### config.mk
export PLATFORM = asap7
export DESIGN_NAME = alu_share_ctrl
export DESIGN_NICKNAME = d
export VERILOG_FILES = /design/src/rtl/alu_pkg.sv /design/src/rtl/rr_arb2.sv /design/src/rtl/alu_share_ctrl.sv
export SDC_FILE = /design/constraint.sdc
export NUM_CORES = 1
export LEC_CHECK = 0
export ABC_CLOCK_PERIOD_IN_PS = 530
export BUFFER_PORTS_ARGS = -buffer_cell BUFx2_ASAP7_75t_R
export CAP_MARGIN = 40
export CELL_PAD_IN_SITES_DETAIL_PLACEMENT = 1
export CELL_PAD_IN_SITES_GLOBAL_PLACEMENT = 2
export CORE_MARGIN = 0.5
export CORE_UTILIZATION = 27
export CORNER = TC
export DETAILED_ROUTE_END_ITERATION = 8
export GPL_ROUTABILITY_DRIVEN = 0
export GPL_TIMING_DRIVEN = 1
export HOLD_SLACK_MARGIN = 5.0
export MAX_ROUTING_LAYER = M5
export PLACE_DENSITY_LB_ADDON = 0.08
export SYNTH_ARGS = -nofsm -noshare
export SYNTH_HDL_FRONTEND = slang
export SYNTH_SLANG_ARGS = --single-unit
### constraint.sdc
# times in ps, capacitances in fF
create_clock -name clk -period 530 [get_ports clk]
set_clock_uncertainty 10 [all_clocks]
set_input_delay 79.5 -clock clk [delete_from_list [all_inputs] [get_ports clk]]
set_output_delay 79.5 -clock clk [all_outputs]
set_load 2 [all_outputs]
### src/rtl/alu_pkg.sv
// Shared definitions for the ALU-sharing controller: function codes, default widths, FSM encoding.
package alu_pkg;

  localparam int WIDTH_DEF = 32;
  localparam int OPW_DEF   = 6;

  localparam logic [OPW_DEF-1:0] OP_ADD = 6'd32;
  localparam logic [OPW_DEF-1:0] OP_SUB = 6'd34;
  localparam logic [OPW_DEF-1:0] OP_AND = 6'd36;
  localparam logic [OPW_DEF-1:0] OP_OR  = 6'd37;
  localparam logic [OPW_DEF-1:0] OP_SLT = 6'd42;

  typedef enum logic [1:0] {
    ST_IDLE = 2'd0,
    ST_EXEC = 2'd1,
    ST_RESP = 2'd2
  } state_e;

endpackage

### src/rtl/rr_arb2.sv
// Two-input round-robin picker; combinational, one-hot grant.
module rr_arb2 (
  input  logic [1:0] req,
  input  logic       last_gnt,
  output logic [1:0] gnt,
  output logic       gnt_id
);

  always_comb begin
    gnt    = 2'b00;
    gnt_id = 1'b0;
    unique case (req)
      2'b01: begin
        gnt    = 2'b01;
        gnt_id = 1'b0;
      end
      2'b10: begin
        gnt    = 2'b10;
        gnt_id = 1'b1;
      end
      2'b11: begin
        // On a tie the requester that was not served last wins.
        gnt_id = ~last_gnt;
        gnt    = last_gnt ? 2'b01 : 2'b10;
      end
      default: begin
        gnt    = 2'b00;
        gnt_id = 1'b0;
      end
    endcase
  end

endmodule

### src/rtl/alu_share_ctrl.sv
// Shares one combinational ALU between two requesters: accept, one EXEC cycle, then hold the
// response until the grantee takes it. One op per 3 cycles at best; no accepts while busy.
module alu_share_ctrl
  import alu_pkg::*;
#(
  parameter int WIDTH = WIDTH_DEF,
  parameter int OPW   = OPW_DEF
) (
  input  logic             clk,
  input  logic             reset,
  input  logic             req_valid0,
  output logic             req_ready0,
  input  logic [WIDTH-1:0] req_a0,
  input  logic [WIDTH-1:0] req_b0,
  input  logic [OPW-1:0]   req_op0,
  input  logic             req_valid1,
  output logic             req_ready1,
  input  logic [WIDTH-1:0] req_a1,
  input  logic [WIDTH-1:0] req_b1,
  input  logic [OPW-1:0]   req_op1,
  output logic             resp_valid0,
  input  logic             resp_ready0,
  output logic [WIDTH-1:0] resp_data0,
  output logic             resp_err0,
  output logic             resp_valid1,
  input  logic             resp_ready1,
  output logic [WIDTH-1:0] resp_data1,
  output logic             resp_err1,
  output logic [WIDTH-1:0] alu_a,
  output logic [WIDTH-1:0] alu_b,
  output logic [OPW-1:0]   alu_signal,
  input  logic [WIDTH-1:0] alu_result
);

  state_e           state_q, state_d;
  logic             last_gnt_q, last_gnt_d;
  logic             gnt_id_q, gnt_id_d;
  logic [WIDTH-1:0] a_q, a_d;
  logic [WIDTH-1:0] b_q, b_d;
  logic [OPW-1:0]   op_q, op_d;
  logic [WIDTH-1:0] data_q, data_d;
  logic             err_q, err_d;

  logic [1:0] arb_req;
  logic [1:0] arb_gnt;
  logic       arb_gnt_id;
  logic       in_idle;
  logic       in_exec;
  logic       in_resp;
  logic       op_legal;
  logic       resp_take;

  assign arb_req = {req_valid1, req_valid0};

  rr_arb2 u_arb (
    .req      (arb_req),
    .last_gnt (last_gnt_q),
    .gnt      (arb_gnt),
    .gnt_id   (arb_gnt_id)
  );

  // Ready is gated by reset so that every output reads 0 while reset is held.
  assign in_idle = (state_q == ST_IDLE) && !reset;
  assign in_exec = (state_q == ST_EXEC);
  assign in_resp = (state_q == ST_RESP);

  assign req_ready0 = in_idle & arb_gnt[0];
  assign req_ready1 = in_idle & arb_gnt[1];

  assign alu_a      = in_exec ? a_q  : '0;
  assign alu_b      = in_exec ? b_q  : '0;
  assign alu_signal = in_exec ? op_q : '0;

  assign resp_valid0 = in_resp & ~gnt_id_q;
  assign resp_valid1 = in_resp &  gnt_id_q;
  assign resp_data0  = resp_valid0 ? data_q : '0;
  assign resp_data1  = resp_valid1 ? data_q : '0;
  assign resp_err0   = resp_valid0 & err_q;
  assign resp_err1   = resp_valid1 & err_q;

  assign resp_take = gnt_id_q ? resp_ready1 : resp_ready0;

  always_comb begin
    op_legal = (op_q == OPW'(OP_ADD)) || (op_q == OPW'(OP_SUB)) ||
               (op_q == OPW'(OP_AND)) || (op_q == OPW'(OP_OR))  ||
               (op_q == OPW'(OP_SLT));
  end

  always_comb begin
    state_d    = state_q;
    last_gnt_d = last_gnt_q;
    gnt_id_d   = gnt_id_q;
    a_d        = a_q;
    b_d        = b_q;
    op_d       = op_q;
    data_d     = data_q;
    err_d      = err_q;
    unique case (state_q)
      ST_IDLE: begin
        if (|arb_req) begin
          gnt_id_d = arb_gnt_id;
          a_d      = arb_gnt_id ? req_a1  : req_a0;
          b_d      = arb_gnt_id ? req_b1  : req_b0;
          op_d     = arb_gnt_id ? req_op1 : req_op0;
          state_d  = ST_EXEC;
        end
      end
      ST_EXEC: begin
        // Illegal codes report zero data regardless of what the ALU returns.
        err_d   = ~op_legal;
        data_d  = op_legal ? alu_result : '0;
        state_d = ST_RESP;
      end
      ST_RESP: begin
        if (resp_take) begin
          last_gnt_d = gnt_id_q;
          state_d    = ST_IDLE;
        end
      end
      default: begin
        state_d = ST_IDLE;
      end
    endcase
  end

  always_ff @(posedge clk or posedge reset) begin
    if (reset) begin
      state_q    <= ST_IDLE;
      last_gnt_q <= 1'b1;
      gnt_id_q   <= 1'b0;
      a_q        <= '0;
      b_q        <= '0;
      op_q       <= '0;
      data_q     <= '0;
      err_q      <= 1'b0;
    end else begin
      state_q    <= state_d;
      last_gnt_q <= last_gnt_d;
      gnt_id_q   <= gnt_id_d;
      a_q        <= a_d;
      b_q        <= b_d;
      op_q       <= op_d;
      data_q     <= data_d;
      err_q      <= err_d;
    end
  end

endmodule
==> results of run 1 <==
where the power goes:
part           internal [mW]  leakage, nW  switching (mW)  total (mW)
clock                 0.0558         2.07          0.0775       0.133
combinational          0.259         60.4           0.390       0.649
sequential             0.390         18.6           0.113       0.503
routing by layer:
metal | routed length, um | part of all wire | vias to the layer above
M3 | 1080 | 0.43 | 443
M5 | 226 | 0.089 | 0
M7 | 0 | 0 | -
M2 | 938 | 0.37 | 3781
M1 | - | - | 2730
M6 | 0 | 0 | 0
M4 | 289 | 0.11 | 194
area by class of cell:
class | instances | area (sq um) | area share
Clock buffer | 14 | 1.62 | 0.0134
Clock inverter | 1 | 0.0729 | 0.000605
Inverter | 43 | 1.95 | 0.0162
Multi-Input combinational cell | 401 | 42.5 | 0.352
Sequential cell | 107 | 40.6 | 0.337
Tap cell | 134 | 3.91 | 0.0324
Tie cell | 107 | 4.68 | 0.0388
Timing Repair Buffer | 329 | 25.3 | 0.210
cells in the mapped netlist (all sizes together):
master     count
NAND2         69
AND3           4
INV           43
AND2           6
OAI21          3
TIEHI          1
AND4           1
OR2            1
AOI22         69
OA211          1
OR3            2
NOR2         134
OA22           3
DFFASRHQN    107
AOI21         69
AO32          33
AO21           6
BUF           55
cells by family (layout without fill, tap and decap cells):
group | after synthesis | after routing
and+or+nand+nor | 217 | 217
other | 1 | 107
DFF | 107 | 107
AOI/OAI and AO/OA | 184 | 184
buffers and inverters | 98 | 387
repair_timing:
action	4_1_cts	5_1_grt
hold buffers	1	0
setup endpoints to repair	0	0
hold endpoints to repair	3	0
cell usage in the layout, fill, tap and decap left out:
master / n
AND4x1: 1
BUFx2: 320
AO32x1: 33
INVx2: 3
TIEHIx1: 107
BUFx3: 5
AND2x2: 5
BUFx10: 4
BUFx24: 2
AOI21x1: 69
OAI21x1: 3
DFFASRHQNx1: 107
AND2x4: 1
INVx3: 2
BUFx8: 2
OA211x2: 1
INVx1: 39
AOI22x1: 69
OR3x1: 2
BUFx4: 9
AO21x1: 5
NAND2x1: 69
AND3x1: 4
NOR2x1: 134
BUFx6f: 1
OR2x2: 1
OA22x2: 3
AO21x2: 1
worst max path at each step:
stage,start,end,slack (ps),depth (start not counted)
6_report,state_q[1],alu_a[6],83,4
5_1_grt,state_q[1],alu_a[10],78,4
4_1_cts,state_q[1],alu_a[6],102,4
3_5_place_dp,state_q[1],alu_a[6],184,4
3_3_place_gp,req_valid1,op_q[0],184,6
2_1_floorplan,reset,req_ready0,124,2
state kept, by name (all words and copies together) (netlist names):
register	cells
a_q	32
b_q	32
data_q	32
op_q	6
state_q	2
err_q	1
gnt_id_q	1
last_gnt_q	1
tightest hold or removal path, delay by kind of cell:
family	cells	cell delay (ps)
buf+inv	3	46
metrics by stage:
| step | instance area [sq um] | std cells |
|---|---|---|
| final | 121 | 1136 |
| after global routing | 121 | 1136 |
| after CTS | 120 | 1135 |
| after detailed placement | 118 | 1119 |
| after global placement | 118 | 1118 |
| after floorplan | 95.2 | 713 |
==> impl_results.md, run 1 <==
* Worst r2r src: state_q[1]
* Grt ovf at 0
* Mean Syn Cell Area at around 0.15 sq um
* Ports at 318
* Critical path type: reg2out
* Synthesis-to-finish area growth at 33.1%
* Crit-path cells: NAND2x1 > BUFx10 > NOR2x1 > BUFx2
* LEAKAGE at ~80 nW
* FF-to-FF path depth at 6
* Worst-skew pair later-pin latency at about 70 ps
* Yosys warning count at 1
* Final Max Tran Viols at 0
* Overall power at 1.29 mW
* Outcome: finished clean
* Remaining antenna violation count after routing at 0
* Place WS at 184 ps
* Max Clock Freq at about 2.2 GHz
* Adder-cell share of the synthesized area at 0
* Clock Tree Root: BUFx4
* Worst Path Max Fanout at 100
* Final setup viols at 0
* Port bufs at 317
* Period utilization at 0.844
* Avg WL per Cell at ~2.2 um
* CP arrival at about 360 ps
* Crit. End Element: primary output
* CTS tree: done
* Share of cells above drive strength 1 at 0.359
* Final Worst Setup Slack at approximately 83 ps
* Chip Width at 19.3 um
* Die height at a little under 20 um
* Layout fillers at about 2000
* WHS at 15.4 ps
* DP HPWL at 1850 um
* TritonRoute pass-1 iters at 4
* Worst hold path class: in2async
* Most Used Layer, Global Route: M2
* Largest family of logic cells by synthesized area: compound AO/OA/AOI/OAI gates
* # Max-Cap Violations at 0
* Slew @ Worst Pin at 229 ps
* Register area share after synthesis at 0.448
* Peak VDD IR at 3.66 mV
* Vias at between 7000 and 8000
* Die area at around 370 sq um
* H-tree level count at 3
* Reg2reg setup slack at 156 ps
* Routed wire length at between 2000 and 3000 um
* CTS Buffer Depth at 2
* Cell taking the most area after synthesis: DFFASRHQNx1
* Final Net Count at 1176
* Simple-gate portion of the synthesized area at 0.211
* Xor and xnor area share after synthesis at 0
* Reg2Reg Capture Point: b_q[4]
* Slowest Stage Delay on Critical Path at between 90 and 100 ps
* Post-synthesis compound-gate area fraction at 0.258
* DRC viols at 0
* CP required at approximately 440 ps
* N_diodes at 0
* Vias in the first global route at around 7000
* Layout Utilization at 0.365
* GR Util M4 at 0.0437
* Global Route Usage Sum at 0.107
* Num CTS Buffers at 9
* Post-Syn Area at between 90 and 100 sq um
* Synth Instances at approximately 610
* Distinct cells, synth at 24
* Initial core utilization at 0.274
* Area contributors post-synth: DFFASRHQNx1 (45%), NOR2x1 (13%), AOI22x1 (11%), AOI21x1 (8.9%), NAND2x1 (6.7%)
* Vias per inst at ~6.3
* CP bufs+invs at 2
* Startpoint Class: register
* Drt initial violations at 125
* M2 Track Usage GR at 0.177
* CP max stage cell: DFFASRHQNx1
* Cts repair resizes at 0
* Largest net degree at the start of global routing at between 100 and 150
* Worst rel slew slack at 0.285
* Core footprint at roughly 330 sq um
* Pwr/cell area at 10700 mW/mm^2
* Clock-pin transition on the worst setup and hold timing paths at just under 30 ps
* Setup TNS Final at 0 ps
* Yosys reg bits at between 100 and 150
* Post-synth top area share at 0.448
* Post-CTS Setup Inserts at 0
* RSZ-0062 raised after global routing: false
* Final Hold Violating Endpoints at 0
* Num rows at 67
* GR Util M3 at 0.143
* Fin crit period at between 400 and 500 ps
* Crit-path leading delay family: flip-flops
* Clk sink count at approximately 110
* First-pass GRT wire length at ~3800 um
(Power assumes the default switching activity.)
==> run 2, diff against run 1 <==
- ABC_CLOCK_PERIOD_IN_PS: 530 -> 370
- clock period: 530 -> 370 ps (I/O delays scaled with it)
==> run 2 against run 1 <==
  * Sequential share of layout area fell by 4.0 points
  * Highest routed layer unchanged
  * Design area up 13%
  * Register-to-register slack got worse by 120 ps
  * Wire length rose by 9.1%
  * Critical path type unchanged
  * Hold slack worse by 7.0 ps
  * Sequential power is 43% higher
==> impl_results.md, run 2 (synthesized netlist as in run 1, its figures left out) <==
* Outcome: finished clean
* TritonRoute pass-1 iters at 4 (unchanged)
* Initial core utilization at 0.274 (unchanged)
* Slowest Stage Delay on Critical Path at 69 ps (-26 ps)
* Num rows at 67 (unchanged)
* Port bufs at 317 (unchanged)
* Overall power at 2.08 mW (+62%)
* Reg power frac at 0.347 (-0.044)
* Synthesis-to-finish area growth at 51.0%
* Vias per inst at 5.98 (-5.0%)
* DP HPWL at 1930 um (+4.6%)
* GR Util M4 at 0.0417 (-0.00192)
* Max Clock Freq at about 2.7 GHz
* Chip Width at 19.3 um (unchanged)
* Final Net Count at 1387 (+18%)
* Clock-pin transition on the worst setup and hold timing paths at 35 ps (+5 ps)
* Die height at 19.3 um (unchanged)
* Period utilization at 0.988
* Vias at 8057 (+13%)
* Final Max Tran Viols at 0 (unchanged)
* Fin crit period at roughly 370 ps
* Sw Share at 0.434 (-0.0180)
* Sw Pwr at 0.901 mW (+55%)
* Drt initial violations at 117 (-6.4%)
* Slew @ Worst Pin at 163 ps (-66.0 ps)
* Core footprint at 330 sq um (unchanged)
* Most common cell after layout, fill and taps aside: BUFx2
* Most frequent cells in the layout: BUFx2 (515), NOR2x1 (131), DFFASRHQNx1 (107), TIEHIx1 (107)
* First-pass GRT wire length at 4140 um (+9.2%)
* Startpoint of the worst hold path: req_a1[24]
* Gate power share at 0.552 (+0.047)
* GR Util M3 at 0.166 (+0.0234)
* Clk sink count at 107 (unchanged)
* Avg WL per Cell at 2.05 um (-8.0%)
* Placed Cells at 1123 (+0.36%)
* Crit-path leading delay family: buffers and inverters
* Vias in the first global route at 8146 (+17%)
* Fin cells at 1348 (+19%)
* Worst hold path class: in2reg
* M2 Track Usage GR at 0.194 (+0.0171)
* # Max-Cap Violations at 0 (unchanged)
* Worst rel slew slack at 0.491 (+0.206)
* CP bufs+invs at 4 (+2)
* Critical path type: reg2out
* Grt ovf at 0 (unchanged)
* CP arrival at 300 ps (-58 ps)
* Peak VDD IR at 4.88 mV (+33%)
* Share of cells above drive strength 1 at 0.474 (+0.115)
* Layout fillers at 2249 (+10%)
* Total internal power at 1.18 mW (+67%)
* CP most frequent cell: BUFx3
* Worst Setup SP: state_q[1]
* Largest net degree at the start of global routing at 65 (-44%)
* Clock Tree Root: BUFx4
* Most Used Layer, Global Route: M2
* Worst Path Max Fanout at 26 (-74%)
* Top Registers: a_q (32), b_q (32), data_q (32)
* Crit. End Element: primary output
* WHS at 8.42 ps (-6.99 ps)
* Startpoint Class: register
* Clock power share at 0.101 (-0.003)
* Global Route Usage Sum at 0.116 (+0.00881)
* Worst-skew pair later-pin latency at 70 ps (+2 ps)
* Die area at 373 sq um (unchanged)
* N_diodes at 0 (unchanged)
* Final Hold Violating Endpoints at 0 (unchanged)
* CTS Buffer Depth at 2 (unchanged)
* DRC viols at 0 (unchanged)
* Num CTS Buffers at 9 (unchanged)
* Pwr/cell area at 15200 mW/mm^2 (+42%)
* LEAKAGE at 97.5 nW (+20%)
* H-tree level count at 3 (unchanged)
* Worst r2r src: state_q[1]
* Ports at 318 (unchanged)
* CP required at 305 ps (-136 ps)
* Routed wire length at 2760 um (+9.1%)
* RSZ-0062 raised after global routing: true
* Crit-path cells: BUFx3 > NAND2x2 > BUFx3 > BUFx10 > NOR2x1 > BUFx2
* CTS tree: done
* Remaining antenna violation count after routing at 0 (unchanged)
* Final setup viols at 0 (unchanged)
* CP max stage cell: DFFASRHQNx1
-- run 2: changes by cell type in the layout (fill, tap and decap cells not counted), sizes merged --
cell	previous run	this run
BUF	343	554
INV	44	45
-- run 2: power by group through the flow --
stage          sequential (mW)  clock, mW  combinational (mW)
3_3_place_gp             0.738          0               0.929
3_5_place_dp             0.737          0               0.930
2_1_floorplan            0.708          0               0.772
6_report                 0.720      0.210                1.15
4_1_cts                  0.723      0.217                1.10
5_1_grt                  0.734      0.226                1.22
-- run 2: worst paths after layout --
kind,endpoint,slack (ps),cells after the start
setup / recovery,alu_a[16],4,6
hold / removal,a_q[24],8,4
setup reg to reg,a_q[18],38,8
hold reg to reg,err_q,59,1
max in group asynchronous,last_gnt_q,191,5
min in group asynchronous,b_q[11],17,4
-- run 2: layer usage --
metal / routed length (um) / part of all wire
M6: 0 / 0
M4: 256 / 0.093
M7: 0 / 0
M2: 1040 / 0.38
M5: 186 / 0.067
M3: 1280 / 0.46
-- run 2: area by class of cell --
class	count	area [sq um]	area share
multi-input combinational	401	42.7	0.312
timing repair buffer	540	40.9	0.300
sequential	107	40.6	0.297
tie	107	4.68	0.0342
tap	134	3.91	0.0286
inverter	43	1.95	0.0143
clock buffer	14	1.78	0.0130
clock inverter	2	0.160	0.00117
-- run 2: worst reg2reg max path: stages (launching register included) --
cell and delay [ps]:
DFFASRHQNx1 69, BUFx6f 26, BUFx3 19, AND2x4 20, OAI21x1 15, BUFx10 53
AOI21x1 60, AOI22x1 19, BUFx2 25
-- run 2: metrics by stage --
stage / setup WS, ps / cell area (sq um) / utilization / setup TNS [ps]
3_5_place_dp: 51.5 / 119 / 0.359 / 0
3_3_place_gp: 54.5 / 119 / 0.359 / 0
6_report: 4.30 / 137 / 0.414 / 0
4_1_cts: 1.18 / 133 / 0.404 / 0
5_1_grt: -6.02 / 137 / 0.414 / -59.1
2_1_floorplan: 12.2 / 95.2 / - / 0
-- run 2: repair_timing --
| action | CTS | global route |
|---|---|---|
| endpoints found under the setup margin | 76 | 83 |
| endpoints found under the hold margin | 118 | 26 |
| resized for setup | 2 | 12 |
| hold buffers | 171 | 26 |
| pin swaps | 0 | 2 |
| setup buffers | 2 | 9 |
| cloned | 0 | 1 |
==> run 3, diff against run 2 <==
- ABC_AREA: not set -> 1
- CORE_UTILIZATION: 27 -> 28
==> run 3 against run 2 <==
  * Sequential share of layout area shrank 2.4 points
  * Synthesized area grew 10%
  * Hold slack gained 0.17 ps
  * Critical path type unchanged
  * Global-route usage shrank 0.19 points
  * First-iteration DRC count shrank 22%
==> impl_results.md, run 3 <==
* Outcome: finished clean
* Top post-synthesis cells by count: OAI21x1 (174), NOR2x1 (140), DFFASRHQNx1 (107)
* Share of cells above drive strength 1 at 0.529 (+0.0547)
* Cell taking the most area after synthesis: DFFASRHQNx1
* Grt ovf at 0 (unchanged)
* # Max-Cap Violations at 0 (unchanged)
* Top_reg_cell synth: DFFASRHQNx1
* Post-synth top area share at 0.407 (-0.0415)
* Clock Tree Root: BUFx4
* Worst Path Max Fanout at 37 (+42%)
* FF-to-FF path depth at 7 (-1)
* Drt initial violations at 91 (-22%)
* N_diodes at 0 (unchanged)
* Yosys warning count at 1 (unchanged)
* FFs w/ async S/R, synth at 1.00 (unchanged)
* Num CTS Buffers at 9 (unchanged)
* Reg2Reg Capture Point: b_q[30]
* CP bufs+invs at 3 (-1)
* DP HPWL at 2000 um (+3.4%)
* Final Net Count at 1560 (+12%)
* Ports at 318 (unchanged)
* Die area at 395 sq um (+5.9%)
* DRC viols at 0 (unchanged)
* CP arrival at 288 ps (-12 ps)
* Port bufs at 317 (unchanged)
* Slew @ Worst Pin at 180 ps (+17.5 ps)
* Avg WL per Cell at 1.85 um (-9.7%)
* Vias in the first global route at 9012 (+11%)
* Fin crit period at 354 ps (-12.0 ps)
* Reg2reg setup slack at 39 ps (about the same)
* Period utilization at 0.956 (-0.0324)
* Worst-skew pair later-pin latency at 68 ps (-2 ps)
* WHS at 8.59 ps (+0.167 ps)
* Most frequent cells in the layout: BUFx2 (545), OAI21x1 (174), NOR2x1 (139), DFFASRHQNx1 (107), TIEHIx1 (107)
* H-tree level count at 3 (unchanged)
* CTS tree: done
* Clk sink count at 107 (unchanged)
* Worst hold path cell count at 4 (unchanged)
* Place WS at 51.6 ps (+0.168 ps)
* Synth Instances at 744 (+23%)
* Worst hold path class: in2reg
* Global Route Usage Sum at 0.114 (-0.00188)
* Mean Syn Cell Area at 0.134 sq um (-10%)
* LEAKAGE at 117 nW (+20%)
* Fin cells at 1525 (+13%)
* TritonRoute pass-1 iters at 3 (-1)
* Top Registers: a_q (32), b_q (32), data_q (32)
* Remaining antenna violation count after routing at 0 (unchanged)
* Core footprint at 350 sq um (+6.0%)
* Crit. End Element: primary output
* Slowest Stage Delay on Critical Path at 68 ps (about the same)
* Register area share after synthesis at 0.407 (-0.0415)
* Startpoint Class: register
* Final Hold Violating Endpoints at 0 (unchanged)
* Pwr/cell area at 15000 mW/mm^2 (-1.0%)
* Placed Cells at 1271 (+13%)
* Max Clock Freq at 2.83 GHz (+3.4%)
* Most numerous cell in the Yosys netlist: OAI21x1
* Crit-path leading delay family: buffers and inverters
* Most common cell after layout, fill and taps aside: BUFx2
* Vias per inst at 5.66 (-5.3%)
* Worst rel slew slack at 0.436 (-0.0548)
* Post-Syn Area at 99.8 sq um (+10%)
* CP required at 305 ps (about the same)
* Crit-path cells: BUFx3 > BUFx4 > AND5x1 > BUFx2
* Clock-pin transition on the worst setup and hold timing paths at 32 ps (-3 ps)
* Largest net degree at the start of global routing at 90 (+38%)
* Worst r2r src: state_q[1]
* Chip Width at 19.9 um (+2.9%)
* Final Max Tran Viols at 0 (unchanged)
* Peak VDD IR at 4.91 mV (+0.53%)
* Setup TNS Final at 0 ps (unchanged)
* Num rows at 69 (+3.0%)
* Area contributors post-synth: DFFASRHQNx1 (41%), OAI21x1 (20%), NOR2x1 (12%), AND2x2 (5.9%), OR2x2 (5.9%)
* Initial core utilization at 0.285 (+0.0108)
* Hold endpoint: data_q[1]
* Overall power at 2.23 mW (+7.5%)
* Yosys reg bits at 107 (unchanged)
* First-pass GRT wire length at 4390 um (+6.1%)
* Final setup viols at 0 (unchanged)
* CP max stage cell: DFFASRHQNx1
* Critical path type: reg2out
* Final Worst Setup Slack at 16.3 ps (+12.0 ps)
* RSZ-0062 raised after global routing: false
* Vias at 8630 (+7.1%)
* Distinct cells, synth at 24 (unchanged)
* Startpoint of the worst hold path: alu_result[1]
* Routed wire length at 2820 um (+2.2%)
* Die height at 19.9 um (+2.9%)
* Synthesis-to-finish area growth at 48.8%
* Layout fillers at 2501 (+11%)
* CTS Buffer Depth at 2 (unchanged)
## run 3: cell count changes after synthesis, moves of 6 or more
cell / change
AND2x2: +62
OR2x2: +66
INVx1: +34
AOI21x1: -67
AO21x1: +29
OAI21x1: +171
NAND2x1: -57
BUFx3: -6
NOR2x1: +6
AO32x1: -33
AOI22x1: -68
## run 3: where the power goes
part           switching (mW)  internal, mW
Clock                   0.123        0.0738
Sequential              0.109         0.569
Combinational           0.716         0.641
## run 3: worst max path at each step
stage / start / end / slack, ps / depth (start not counted)
after floorplan: reset / req_ready0 / 20 / 2
after global placement: state_q[1] / resp_data0[7] / 57 / 6
after detailed placement: state_q[1] / resp_data0[8] / 52 / 6
after CTS: gnt_id_q / resp_data0[8] / 2 / 5
after global routing: state_q[1] / req_ready0 / 2 / 4
final: state_q[1] / req_ready0 / 16 / 4
## run 3: kinds of logic after synthesis
group | synth area share
DFF | 0.407
and+or+nand+nor | 0.262
other | 0.000438
buffers and inverters | 0.0930
AOI/OAI and AO/OA | 0.238
## run 3: what timing repair did
item                       4_1_cts  5_1_grt
hold endpoints to repair       104        1
resized for setup                9        4
setup buffers                    3        8
setup endpoints to repair      120       97
cloned                           0        0
hold buffers                   226        1
## run 3: stage by stage
stage / util / cell area [sq um]
after floorplan: - / 104
after global placement: 0.366 / 128
after detailed placement: 0.367 / 129
after CTS: 0.421 / 148
after global routing: 0.424 / 148
final: 0.424 / 148
## run 3: layout make-up
type / count / area [sq um] / share of cell area
inverters: 77 / 3.50 / 0.0236
well taps: 138 / 4.02 / 0.0271
clock buffers: 12 / 1.37 / 0.00923
multi-input cells: 506 / 50.0 / 0.337
repair buffers: 574 / 43.9 / 0.296
tie cells: 107 / 4.68 / 0.0315
clock inverters: 4 / 0.394 / 0.00265
flip-flops and latches: 107 / 40.6 / 0.273
## run 3: worst register-to-register path, stage by stage, from the launching register on
cell	delay [ps]
DFFASRHQNx1	70
BUFx3	28
NAND2x2	14
AOI21x1	18
BUFx24	37
OR2x2	110
OAI21x1	9
BUFx2	20
## run 3: per-layer routing
layer	track usage	wire [um]	up-vias
M4	0.0354	274	172
M6	-	0	0
M3	0.173	1300	454
M5	0.0318	173	0
M2	0.189	1070	4511
M1	-	-	3493
M7	-	0	-
